--- config.mk ---
export PLATFORM = asap7
export DESIGN_NAME = tx_tail_ctrl
export DESIGN_NICKNAME = d
export VERILOG_FILES = /design/src/rtl/tx_fifo_pkg.sv /design/src/rtl/tx_ptr_mod6.sv /design/src/rtl/tx_tail_ctrl.sv
export SDC_FILE = /design/constraint.sdc
export NUM_CORES = 1
export LEC_CHECK = 0
export BUFFER_PORTS_ARGS = -buffer_cell BUFx2_ASAP7_75t_R
export CAP_MARGIN = 20
export CORE_MARGIN = 1.5
export CORE_UTILIZATION = 43
export CORNER = TC
export CTS_CLUSTER_DIAMETER = 20
export DETAILED_ROUTE_END_ITERATION = 7
export GPL_ROUTABILITY_DRIVEN = 0
export PLACE_DENSITY = 0.75
export SLEW_MARGIN = 20
export SYNTH_ARGS = -nofsm -noshare
export SYNTH_HDL_FRONTEND = slang
export SYNTH_SLANG_ARGS = --single-unit
--- constraint.sdc ---
# times in ps, capacitances in fF
create_clock -name clk -period 230 [get_ports clk]
set_clock_uncertainty 5 [all_clocks]
set_input_delay 11.5 -clock clk [delete_from_list [all_inputs] [get_ports clk]]
set_output_delay 11.5 -clock clk [all_outputs]
set_load 1 [all_outputs]
--- src/rtl/tx_fifo_pkg.sv ---
// Shared TX FIFO geometry: six entries addressed by a 3-bit index plus a wrap toggle.
package tx_fifo_pkg;
    localparam int FIFO_DEPTH = 6;
    localparam int PTR_W      = 3;
    typedef logic [PTR_W-1:0] ptr_t;
    localparam ptr_t PTR_MAX  = 3'd5;
endpackage

--- src/rtl/tx_ptr_mod6.sv ---
// Mod-6 index counter with wrap toggle, enable and synchronous load (load wins over enable).
module tx_ptr_mod6
    import tx_fifo_pkg::*;
(
    input  logic clk,
    input  logic n_rst,
    input  logic en,
    input  logic load,
    input  ptr_t load_val,
    input  logic load_tog,
    output ptr_t ptr,
    output logic tog
);

    always_ff @(posedge clk or negedge n_rst) begin
        if (!n_rst) begin
            ptr <= '0;
            tog <= 1'b0;
        end else if (load) begin
            ptr <= load_val;
            tog <= load_tog;
        end else if (en) begin
            if (ptr == PTR_MAX) begin
                ptr <= '0;
                tog <= ~tog;
            end else begin
                ptr <= ptr + 3'd1;
            end
        end
    end

endmodule

--- src/rtl/tx_tail_ctrl.sv ---
// Read-side (tail) control of the 6-entry TX FIFO; occupancy flags are combinational.
// Optional sticky underrun detection with clr_err port: define TX_UNDERRUN_DET_EN.
module tx_tail_ctrl
    import tx_fifo_pkg::*;
(
    input  logic clk,
    input  logic n_rst,
    input  ptr_t head_ptr,
    input  logic head_tog,
    input  logic rd_ready,
    input  logic flush,
`ifdef TX_UNDERRUN_DET_EN
    input  logic clr_err,
`endif
    output logic rd_valid,
    output ptr_t rd_addr,
    output ptr_t tail_ptr,
    output logic tail_tog,
    output logic empty,
    output logic full,
    output ptr_t count,
    output logic underrun_err
);

    localparam ptr_t DEPTH_P = ptr_t'(FIFO_DEPTH);

    logic pop;
    logic same_idx;

    assign same_idx = (tail_ptr == head_ptr);
    assign empty    = same_idx && (tail_tog == head_tog);
    assign full     = same_idx && (tail_tog != head_tog);
    assign rd_valid = ~empty;
    assign rd_addr  = tail_ptr;
    // flush takes priority: a pop is suppressed so the load alone decides the next tail
    assign pop      = rd_ready && !empty && !flush;

    always_comb begin
        count = '0;
        if (tail_tog == head_tog)
            count = head_ptr - tail_ptr;
        else
            count = DEPTH_P - tail_ptr + head_ptr;
    end

    tx_ptr_mod6 u_tail (
        .clk      (clk),
        .n_rst    (n_rst),
        .en       (pop),
        .load     (flush),
        .load_val (head_ptr),
        .load_tog (head_tog),
        .ptr      (tail_ptr),
        .tog      (tail_tog)
    );

`ifdef TX_UNDERRUN_DET_EN
    always_ff @(posedge clk or negedge n_rst) begin
        if (!n_rst)
            underrun_err <= 1'b0;
        else if (rd_ready && empty)
            underrun_err <= 1'b1;
        else if (clr_err)
            underrun_err <= 1'b0;
    end
`else
    assign underrun_err = 1'b0;
`endif

endmodule
==> impl_metrics.py, run 1 <==
metrics = {
    "clock_network": {
        "clk_pin_slew_ps": 10,
        "cts_tree": "done",
        "clk_latency_ps": 34,
        "cts_buffer_depth": 2,
        "root_buffer": "BUFx2",
        "cts_made_buffers": 3,
        "clock-sinks": 4,
        "htree_levels": 1,
    },
    "detailed_routing": {
        "wire_per_inst_microns": 1.33,
        "drc": 0,
        "avgViaCountPerCell": 4.95,
        "firstDrtPassIters": 3,
        "drt_iter0_markers": 1,
        "wl_m3_microns": 78,
        "wl_m2_microns": 55,
        "antenna_left": 0,
        "wl_m4_microns": 15,
        "drt-total-wl_microns": 159,
        "dr_total_vias": 594,
    },
    "layout": {
        "antenna_cells": 0,
        "final_area_sq_um": 10.6,
        "multi_input_area_sq_um": 4.27,
        "area_growth_syn_to_layout_pct": 49.5,
        "nFillCells": 90,
        "layout-drive-gt1-share_pct": 58.7,
        "nNetsFinal": 102,
        "post-route-util_pct": 70.0,
        "seq_area_sq_um": 1.52,
    },
    "synth": {
        "synthCells": 57,
        "ys_warn_count": 1,
        "syn_avg_cell_area_sq_um": 0.124,
        "syn_area_sq_um": 7.07,
        "synth.distinct_cells": 27,
        "ys_seq_area_share_pct": 21.4,
        "synth-seq-cells": 4,
    },
    "timing": {
        "setup_slack_ps": -33.0,
        "whs_ps": 1.24,
        "fin_crit_ps": 263,
        "fmax_mhz": 3800,
        "tightestPinTransition_ps": 42.1,
        "final-hold-violation-count": 0,
        "setup_violations": 9,
        "post-route-period-util_pct": 114,
        "slew_viol_final": 0,
        "slew_headroom_pct": 86.8,
        "rsz0062_at_grt": "true",
    },
    "min_path": {
        "hold_start": "head_ptr[2]",
        "holdCritPathClass": "in2reg",
    },
    "place": {
        "detailed_place.area_sq_um": 9.65,
        "port_buffers": 20,
        "dpl.hpwl_microns": 134,
        "pre_cts_ws_ps": -5.82,
    },
    "worst_setup_path": {
        "cp_max_fo": 2,
        "regToRegSetupSlack_ps": -22,
        "path_buf_inv": 1,
        "slowest_delay_ps": 61,
        "path_delay_family": "XOR/XNOR gates",
        "required_ps": 214,
        "crit_path_start": "u_tail.tog$_DFFE_PN0P_",
        "cp-start-kind": "register",
        "cp_slowest_cell": "DFFASRHQNx1",
        "rr_startpoint": "u_tail.ptr[0]$_DFFE_PN0P_",
        "path_cells": "XOR2x2 -> OR5x1 -> OA211x2 -> XNOR2x2 -> BUFx3",
        "path_class": "reg2out",
        "end_kind": "output port",
        "cp.arrival_ps": 247,
    },
    "die": {
        "core_area_sq_um": 15.1,
        "ios": 22,
        "dieWidth_microns": 7.06,
        "fp.dieH_microns": 7.06,
        "design.die.area_sq_um": 49.8,
        "num_rows": 14,
        "initial_core_util_pct": 46.8,
    },
    "grt": {
        "grt_overflow_total": 0,
        "grt_pass1_vias": 624,
        "grt_pass1_wl_microns": 277,
        "grt_max_degree": 8,
        "grt_usage_pct": 4.26,
    },
    "outcome": {
        "status": "complete, but fails checks",
        "violations": "negative setup slack",
    },
    "power": {
        "p_per_area_mw_per_mm2": 11500,
        "leakage_uw": 0.00838,
        "pwr-share-clk_pct": 17.2,
        "irDropWorstVdd_v": 0.00270,
        "netSwitchingFraction_pct": 33.7,
        "comb_power_share_pct": 64.2,
        "p_switching_uw": 40.8,
        "seqPwrFrac_pct": 18.7,
        "internal_power_uw": 80.3,
    },
    "flow_run": {
        "drv_cap": 0,
    },
}
logic make-up (layout without fill, tap and decap cells):
logic type               after synthesis  count (layout)  synth area share [%]
adder cells (fa/ha/maj)                1               1                  1.86
AND/OR/NAND/NOR                       16              16                  21.2
AO/OA/AOI/OAI                          9               9                  16.3
flip-flops                             4               4                  21.4
other                                  2               5                  1.24
XOR/XNOR                               9               9                  21.0
buffers and inverters                 16              48                  16.9
worst register-to-register path, stage by stage (launching register included):
cell,delay (ps)
DFFASRHQNx1,70
BUFx3,29
XOR2x1,26
AND4x1,22
BUFx6f,23
INVx6,12
AND3x1,24
AO221x1,21
cells in the mapped netlist:
master	n	area, sq um
AO221x1	1	0.146
OR2x2	1	0.0875
OR3x1	3	0.262
TIEHIx1	1	0.0437
XOR2x2	1	0.160
AND4x1	4	0.408
AND3x1	1	0.0875
OA21x2	1	0.102
BUFx6f	3	0.437
XNOR2x2	5	0.802
AND2x2	1	0.0875
OR4x1	1	0.102
INVx1	8	0.350
OA22x2	1	0.146
BUFx2	4	0.292
INVx6	1	0.117
MAJx2	1	0.131
AO31x2	1	0.233
OA211x2	2	0.233
OR5x1	1	0.117
AO21x1	2	0.175
TIELOx1	1	0.0437
XOR2x1	3	0.525
OAI21x1	1	0.117
DFFASRHQNx1	4	1.52
NAND2x1	2	0.175
NOR2x1	2	0.175
final timing paths:
path / to / depth (start not counted)
max in group asynchronous: u_tail.ptr[1]$_DFFE_PN0P_ / 4
setup reg to reg: u_tail.ptr[1]$_DFFE_PN0P_ / 7
setup / recovery: count[2] / 5
min in group asynchronous: u_tail.ptr[2]$_DFFE_PN0P_ / 4
hold reg to reg: u_tail.tog$_DFFE_PN0P_ / 3
hold / removal: u_tail.ptr[2]$_DFFE_PN0P_ / 2
flip-flops by register name, summed over array words and instances (netlist names):
name,flops
u_tail.ptr,3
u_tail.tog,1
layout make-up:
type / count / area share, %
Multi-Input combinational cell: 35 / 40.4
Timing Repair Buffer: 36 / 29.0
Sequential cell: 4 / 14.3
Tap cell: 28 / 7.72
Inverter: 9 / 4.41
Clock buffer: 3 / 2.07
Tie cell: 5 / 2.07
per-stage QoR:
step	setup TNS [ps]	instances	power [uW]
after floorplan	-44.4	60	70.3
after global placement	-7.87	110	92.3
after detailed placement	-15.5	110	93.0
after CTS	-125	120	122
after global routing	-215	120	126
final	-167	120	121
power groups by stage:
stage | logic [uW] | registers (uW) | clock network, uW
4_1_cts | 78.2 | 22.6 | 20.9
6_report | 77.8 | 22.6 | 20.8
2_1_floorplan | 47.1 | 23.2 | 0
3_5_place_dp | 69.6 | 23.4 | 0
3_3_place_gp | 69.0 | 23.3 | 0
5_1_grt | 81.5 | 22.8 | 22.1
cell usage in the layout, fill, tap and decap left out, drive strengths merged:
master	Yosys	final
TIEHI	1	4
OAI21	1	1
AND4	4	4
OR2	1	1
AO21	2	2
OA211	2	2
AND2	1	1
NOR2	2	2
NAND2	2	2
MAJ	1	1
OA22	1	1
AO221	1	1
DFFASRHQN	4	4
OA21	1	1
BUF	7	39
AO31	1	1
XOR2	4	4
INV	9	9
TIELO	1	1
OR4	1	1
OR3	3	3
AND3	1	1
OR5	1	1
XNOR2	5	5
layer usage:
layer	vias to the layer above	global-route usage, %	share of wire [%]
M7	-	0	0
M6	0	0	0
M5	0	2.29	6.3
M4	12	1.75	9.4
M3	36	8.69	49
M2	301	8.05	35
M1	245	-	-
repair_timing:
item,CTS,global route
endpoints found under the setup margin,7,9
resized for setup,6,0
pin swaps,5,2
hold endpoints to repair,4,0
setup buffers,4,0
hold buffers,3,0
(Power assumes the default switching activity.)
==> run 2, diff against run 1 <==
--- a/config.mk
+++ b/config.mk
@@ -5,15 +5,17 @@
 export SDC_FILE = /design/constraint.sdc
 export NUM_CORES = 1
 export LEC_CHECK = 0
+export ABC_AREA = 1
 export BUFFER_PORTS_ARGS = -buffer_cell BUFx2_ASAP7_75t_R
 export CAP_MARGIN = 20
 export CORE_MARGIN = 1.5
-export CORE_UTILIZATION = 43
+export CORE_UTILIZATION = 44
 export CORNER = TC
 export CTS_CLUSTER_DIAMETER = 20
 export DETAILED_ROUTE_END_ITERATION = 7
 export GPL_ROUTABILITY_DRIVEN = 0
 export PLACE_DENSITY = 0.75
+export SKIP_CTS_REPAIR_TIMING = 1
 export SLEW_MARGIN = 20
 export SYNTH_ARGS = -nofsm -noshare
 export SYNTH_HDL_FRONTEND = slang
==> run 2 against run 1 <==
Against the previous run:
- the flow still finishes with violations (negative setup slack)
- synthesized area increased by 11%
- critical path type unchanged
- global-route usage down 0.21 points
- cell area is 13% higher
- clock power increased by 2%
==> impl_metrics.py, run 2 <==
metrics = {
    "layout": {
        "largest_reg_flops": 3,
        "regMostFlops": "u_tail.ptr",
        "antenna_cells": 0,
        "largestRegisters": "u_tail.ptr: 3 flops, u_tail.tog: 1 flops",
        "layout_commonest_cell": "BUFx2",
        "final_cells": 135,
        "final_area_sq_um": 11.9,
        "area_growth_syn_to_layout_pct": 52.0,
        "final_cell_mix": "BUFx2 (22), BUFx3 (16), XOR2x2 (8)",
        "nFillCells": 97,
        "nNetsFinal": 115,
        "layout-drive-gt1-share_pct": 60.0,
    },
    "detailed_routing": {
        "wl_m2_microns": 64,
        "dr_total_vias": 680,
        "drt_iter0_markers": 0,
        "firstDrtPassIters": 1,
        "drc": 0,
        "avgViaCountPerCell": 5.04,
        "antenna_left": 0,
        "wl_m4_microns": 9,
        "drt-total-wl_microns": 162,
        "wl_m3_microns": 77,
        "wire_per_inst_microns": 1.20,
    },
    "worst_setup_path": {
        "path_cells": "XOR2x2 -> INVx1 -> AO21x1 -> OA21x2 -> XOR2x2 -> BUFx3",
        "reg2reg_depth": 8,
        "required_ps": 214,
        "path_class": "reg2out",
        "cp.arrival_ps": 244,
        "cpMostUsedCell": "XOR2x2",
        "slowest_delay_ps": 61,
        "cp_max_fo": 3,
        "end_kind": "output port",
        "cp-start-kind": "register",
        "cp_slowest_cell": "DFFASRHQNx1",
    },
    "synth": {
        "synth.distinct_cells": 22,
        "synthFlopType": "DFFASRHQNx1",
        "async_flop_share_pct": 100,
        "ys_seq_area_share_pct": 19.4,
        "syn_avg_cell_area_sq_um": 0.117,
        "synth_common_cells": "INVx1 (8), XOR2x2 (8), AO21x1 (6), NAND2x1 (6), OAI21x1 (6)",
        "ys_warn_count": 1,
        "synth_top_area_cell": "DFFASRHQNx1",
        "synth_top_area_share_pct": 19.4,
        "syn_area_sq_um": 7.83,
        "synth_area_leaders": "DFFASRHQNx1 (19%), XOR2x2 (16%), OAI21x1 (8.9%)",
        "synth-seq-cells": 4,
        "synthCells": 67,
    },
    "place": {
        "pre_cts_ws_ps": -5.58,
        "dp_cells": 123,
        "port_buffers": 20,
        "dpl.hpwl_microns": 138,
        "detailed_place.area_sq_um": 10.6,
    },
    "clock_network": {
        "root_buffer": "BUFx2",
        "clk_pin_slew_ps": 10,
        "htree_levels": 1,
        "cts_made_buffers": 3,
        "cts_buffer_depth": 2,
        "clk_latency_ps": 34,
        "clock-sinks": 4,
        "cts_tree": "done",
    },
    "timing": {
        "rsz0062_at_grt": "true",
        "whs_ps": 7.51,
        "slew_viol_final": 0,
        "fmax_mhz": 3840,
        "final-hold-violation-count": 0,
        "fin_crit_ps": 260,
        "setup_slack_ps": -30.4,
        "setup_violations": 9,
        "post-route-period-util_pct": 113,
        "setup_tns_ps": -154,
        "tightestPinTransition_ps": 52.6,
        "slew_headroom_pct": 83.6,
    },
    "grt": {
        "grt_usage_pct": 4.05,
        "grt_max_degree": 8,
        "grt_pass1_wl_microns": 271,
        "grt_pass1_vias": 627,
        "grt_overflow_total": 0,
    },
    "die": {
        "num_rows": 15,
        "fp.dieH_microns": 7.22,
        "core_area_sq_um": 16.8,
        "ios": 22,
        "dieWidth_microns": 7.22,
        "design.die.area_sq_um": 52.1,
        "initial_core_util_pct": 46.5,
    },
    "flow_run": {
        "drv_cap": 0,
    },
    "power": {
        "leakage_uw": 0.00940,
        "irDropWorstVdd_v": 0.00409,
        "p_per_area_mw_per_mm2": 15700,
    },
    "min_path": {
        "holdCritPathClass": "in2reg",
        "whs_path_depth": 4,
    },
    "outcome": {
        "status": "complete, but fails checks",
        "violations": "negative setup slack",
    },
}
-- run 2: path summary, 6_finish.rpt --
path / slack [ps] / start / to
setup reg to reg: -16 / u_tail.ptr[0]$_DFFE_PN0P_ / u_tail.tog$_DFFE_PN0P_
max in group asynchronous: 193 / n_rst / u_tail.ptr[0]$_DFFE_PN0P_
hold / removal: 8 / rd_ready / u_tail.tog$_DFFE_PN0P_
min in group asynchronous: 10 / n_rst / u_tail.ptr[2]$_DFFE_PN0P_
hold reg to reg: 68 / u_tail.ptr[2]$_DFFE_PN0P_ / u_tail.ptr[2]$_DFFE_PN0P_
setup / recovery: -30 / u_tail.tog$_DFFE_PN0P_ / count[2]
-- run 2: area by class of cell --
class | count | area [sq um] | share of cell area (%)
Clock buffer | 3 | 0.219 | 1.84
Inverter | 9 | 0.423 | 3.55
Multi-Input combinational cell | 46 | 5.42 | 45.6
Sequential cell | 4 | 1.52 | 12.7
Tap cell | 30 | 0.875 | 7.35
Tie cell | 5 | 0.219 | 1.84
Timing Repair Buffer | 38 | 3.22 | 27.1
-- run 2: cell families after synthesis --
kind of cell | Yosys count | share of synthesized area (%)
simple gates | 20 | 25.7
compound gates | 16 | 21.4
buf+inv | 15 | 11.9
xor+xnor | 10 | 20.5
flops | 4 | 19.4
other cells | 2 | 1.12
-- run 2: worst max-delay path, delay by kind of cell, from the launching register on --
family	cells	cell delay [ps]
xor+xnor	2	75
buf+inv	2	31
compound gates	2	41
flops	1	61
-- run 2: stage by stage --
step / total power [uW] / util, %
global route: 196 / 70.6
floorplan: 113 / -
detailed placement: 148 / 63.0
CTS: 169 / 64.3
global placement: 147 / 63.0
finish: 187 / 70.6
-- run 2: per-layer routing --
metal | up-vias | GRT usage (%) | part of all wire (%)
M1 | 275 | - | -
M2 | 360 | 8.73 | 40
M3 | 34 | 7.60 | 48
M4 | 11 | 1.23 | 5.6
M5 | 0 | 2.25 | 6.8
M6 | 0 | 0 | 0
M7 | - | 0 | 0
-- run 2: report_power, final --
part / internal, uW / switching, uW
Clock: 13.1 / 8.09
Combinational: 81.1 / 58.5
Sequential: 23.0 / 3.54
==> run 3, diff against run 2 <==
--- a/config.mk
+++ b/config.mk
@@ -8,13 +8,17 @@
 export ABC_AREA = 1
 export BUFFER_PORTS_ARGS = -buffer_cell BUFx2_ASAP7_75t_R
 export CAP_MARGIN = 20
+export CELL_PAD_IN_SITES_DETAIL_PLACEMENT = 0
+export CELL_PAD_IN_SITES_GLOBAL_PLACEMENT = 2
+export CORE_ASPECT_RATIO = 0.7
 export CORE_MARGIN = 1.5
-export CORE_UTILIZATION = 44
+export CORE_UTILIZATION = 26
 export CORNER = TC
 export CTS_CLUSTER_DIAMETER = 20
 export DETAILED_ROUTE_END_ITERATION = 7
 export GPL_ROUTABILITY_DRIVEN = 0
-export PLACE_DENSITY = 0.75
+export HOLD_SLACK_MARGIN = 10.0
+export PLACE_DENSITY_LB_ADDON = 0.1
 export SKIP_CTS_REPAIR_TIMING = 1
 export SLEW_MARGIN = 20
 export SYNTH_ARGS = -nofsm -noshare
==> run 3 against run 2 <==
Against the previous run:
- the run still ends with negative setup slack unresolved
- sequential power is 2% lower
- cell area up 3.2%
- wire length rose by 9.9%
- final cell count is 5.9% higher
- die area up 39%
- clock power hardly changed
- worst setup slack improved by 2.6 ps
- sequential cell count unchanged
- register-to-register slack gained 7 ps
- non-clock buffer count increased by 6
- combinational power about the same
- critical path depth unchanged
- highest routed layer unchanged
==> impl_metrics.py, run 3 (same netlist as run 2, synthesis figures left out) <==
metrics = {
    "grt": {
        "grt_overflow_total": 0,
        "grt_pass1_wl_microns": 288,
        "grt_pass1_vias": 637,
        "grt_max_degree": 8,
        "grt_usage_pct": 3.13,
    },
    "layout": {
        "seq_area_sq_um": 1.52,
        "regMostFlops": "u_tail.ptr",
        "final_cell_mix": "BUFx2 (23), BUFx3 (22), XOR2x2 (8)",
        "nNetsFinal": 121,
        "antenna_cells": 0,
        "final_area_sq_um": 12.3,
        "layout_commonest_cell": "BUFx2",
        "layout-drive-gt1-share_pct": 61.3,
        "largestRegisters": "u_tail.ptr: 3 flops, u_tail.tog: 1 flops",
        "area_growth_syn_to_layout_pct": 56.8,
        "nFillCells": 178,
        "multi_input_area_sq_um": 5.29,
        "largest_reg_flops": 3,
    },
    "min_path": {
        "holdCritPathClass": "in2async",
    },
    "worst_setup_path": {
        "cp.arrival_ps": 241,
        "path_cells": "BUFx3 -> INVx2 -> OA211x2 -> OA21x2 -> XOR2x2 -> BUFx3",
        "cpMostUsedCell": "BUFx3",
        "path_class": "reg2out",
        "end_kind": "output port",
        "slowest_delay_ps": 62,
        "cp_max_fo": 5,
        "required_ps": 214,
        "cp-start-kind": "register",
        "cp_slowest_cell": "DFFASRHQNx1",
    },
    "timing": {
        "setup_tns_ps": -115,
        "fmax_mhz": 3880,
        "tightestPinTransition_ps": 51.4,
        "post-route-period-util_pct": 112,
        "slew_headroom_pct": 83.9,
        "fin_crit_ps": 258,
        "rsz0062_at_grt": "true",
        "setup_violations": 9,
        "final-hold-violation-count": 0,
        "setup_slack_ps": -27.8,
        "slew_viol_final": 0,
    },
    "die": {
        "design.die.area_sq_um": 72.6,
        "ios": 22,
        "num_rows": 16,
        "fp.dieH_microns": 7.59,
        "dieWidth_microns": 9.56,
        "core_area_sq_um": 28.2,
        "initial_core_util_pct": 27.7,
    },
    "power": {
        "p_switching_uw": 68.4,
        "pwr-share-clk_pct": 11.3,
        "seqPwrFrac_pct": 13.9,
        "netSwitchingFraction_pct": 36.5,
        "irDropWorstVdd_v": 0.00227,
        "leakage_uw": 0.00984,
        "internal_power_uw": 119,
        "p_per_area_mw_per_mm2": 15300,
        "comb_power_share_pct": 74.8,
    },
    "clock_network": {
        "htree_levels": 1,
        "cts_made_buffers": 3,
        "clk_pin_slew_ps": 10,
        "clock-sinks": 4,
        "cts_tree": "done",
        "cts_buffer_depth": 2,
        "root_buffer": "BUFx2",
        "clk_latency_ps": 34,
    },
    "flow_run": {
        "drv_cap": 0,
    },
    "place": {
        "port_buffers": 20,
        "dpl.hpwl_microns": 155,
        "detailed_place.area_sq_um": 10.9,
        "pre_cts_ws_ps": -5.59,
    },
    "outcome": {
        "status": "complete, but fails checks",
        "violations": "negative setup slack",
    },
    "detailed_routing": {
        "drt_iter0_markers": 11,
        "avgViaCountPerCell": 4.57,
        "drt-total-wl_microns": 178,
        "wire_per_inst_microns": 1.24,
        "dr_total_vias": 654,
        "firstDrtPassIters": 2,
        "antenna_left": 0,
        "drc": 0,
    },
}
==> run 3: cell types whose count changed in the layout (fill, tap and decap cells not counted) <==
cell | before | now
BUFx2 | 22 | 23
NAND3x2 | 1 | 0
BUFx3 | 16 | 22
NAND3x1 | 1 | 2
BUFx6f | 3 | 2
==> run 3: per-layer routing <==
metal	wire length, microns	GRT usage (%)	vias to the layer above
M7	0	0	-
M6	0	0	0
M5	8	1.06	0
M4	18	1.89	7
M3	68	5.06	27
M2	82	7.46	332
M1	-	-	288
==> run 3: cell type report <==
cell class | count | area share [%]
repair buffers | 44 | 29.9
clock buffers | 3 | 1.78
well taps | 32 | 7.60
multi-input cells | 46 | 43.1
tie cells | 5 | 1.78
flip-flops and latches | 4 | 12.4
inverters | 9 | 3.44
==> run 3: through the flow <==
stage               hold slack (ps)  utilization, %  power (uW)  cells
floorplan                     -14.7               -         113     70
global placement               1.50            38.7         153    128
detailed placement             1.52            38.7         153    128
CTS                           -36.1            39.5         174    131
global route                   12.8            43.5         196    143
finish                         11.5            43.5         187    143
==> run 3: critical path, delay by kind of cell (launching register included) <==
kind | cells | cell delay, ps
AO/OA/AOI/OAI | 2 | 59
XOR/XNOR | 1 | 32
buffers and inverters | 3 | 53
flip-flops | 1 | 62
==> run 3: path summary, 6_finish.rpt <==
path / start / endpoint / slack (ps) / depth (start not counted)
worst max-delay path: u_tail.ptr[0]$_DFFE_PN0P_ / count[2] / -28 / 6
worst min-delay path: n_rst / u_tail.ptr[0]$_DFFE_PN0P_ / 12 / 4
worst max register to register: u_tail.ptr[0]$_DFFE_PN0P_ / u_tail.tog$_DFFE_PN0P_ / -9 / 8
worst min register to register: u_tail.ptr[2]$_DFFE_PN0P_ / u_tail.ptr[2]$_DFFE_PN0P_ / 67 / 2
max in group asynchronous: n_rst / u_tail.ptr[1]$_DFFE_PN0P_ / 192 / 4
min in group clk: flush / u_tail.tog$_DFFE_PN0P_ / 16 / 4
==> run 3: power by group through the flow <==
stage / registers [uW] / logic, uW / clock network [uW]
final: 26.0 / 140 / 21.1
after global routing: 26.5 / 147 / 22.7
after CTS: 26.3 / 127 / 21.2
after detailed placement: 26.6 / 126 / 0
after global placement: 26.6 / 126 / 0
after floorplan: 27.1 / 86.3 / 0
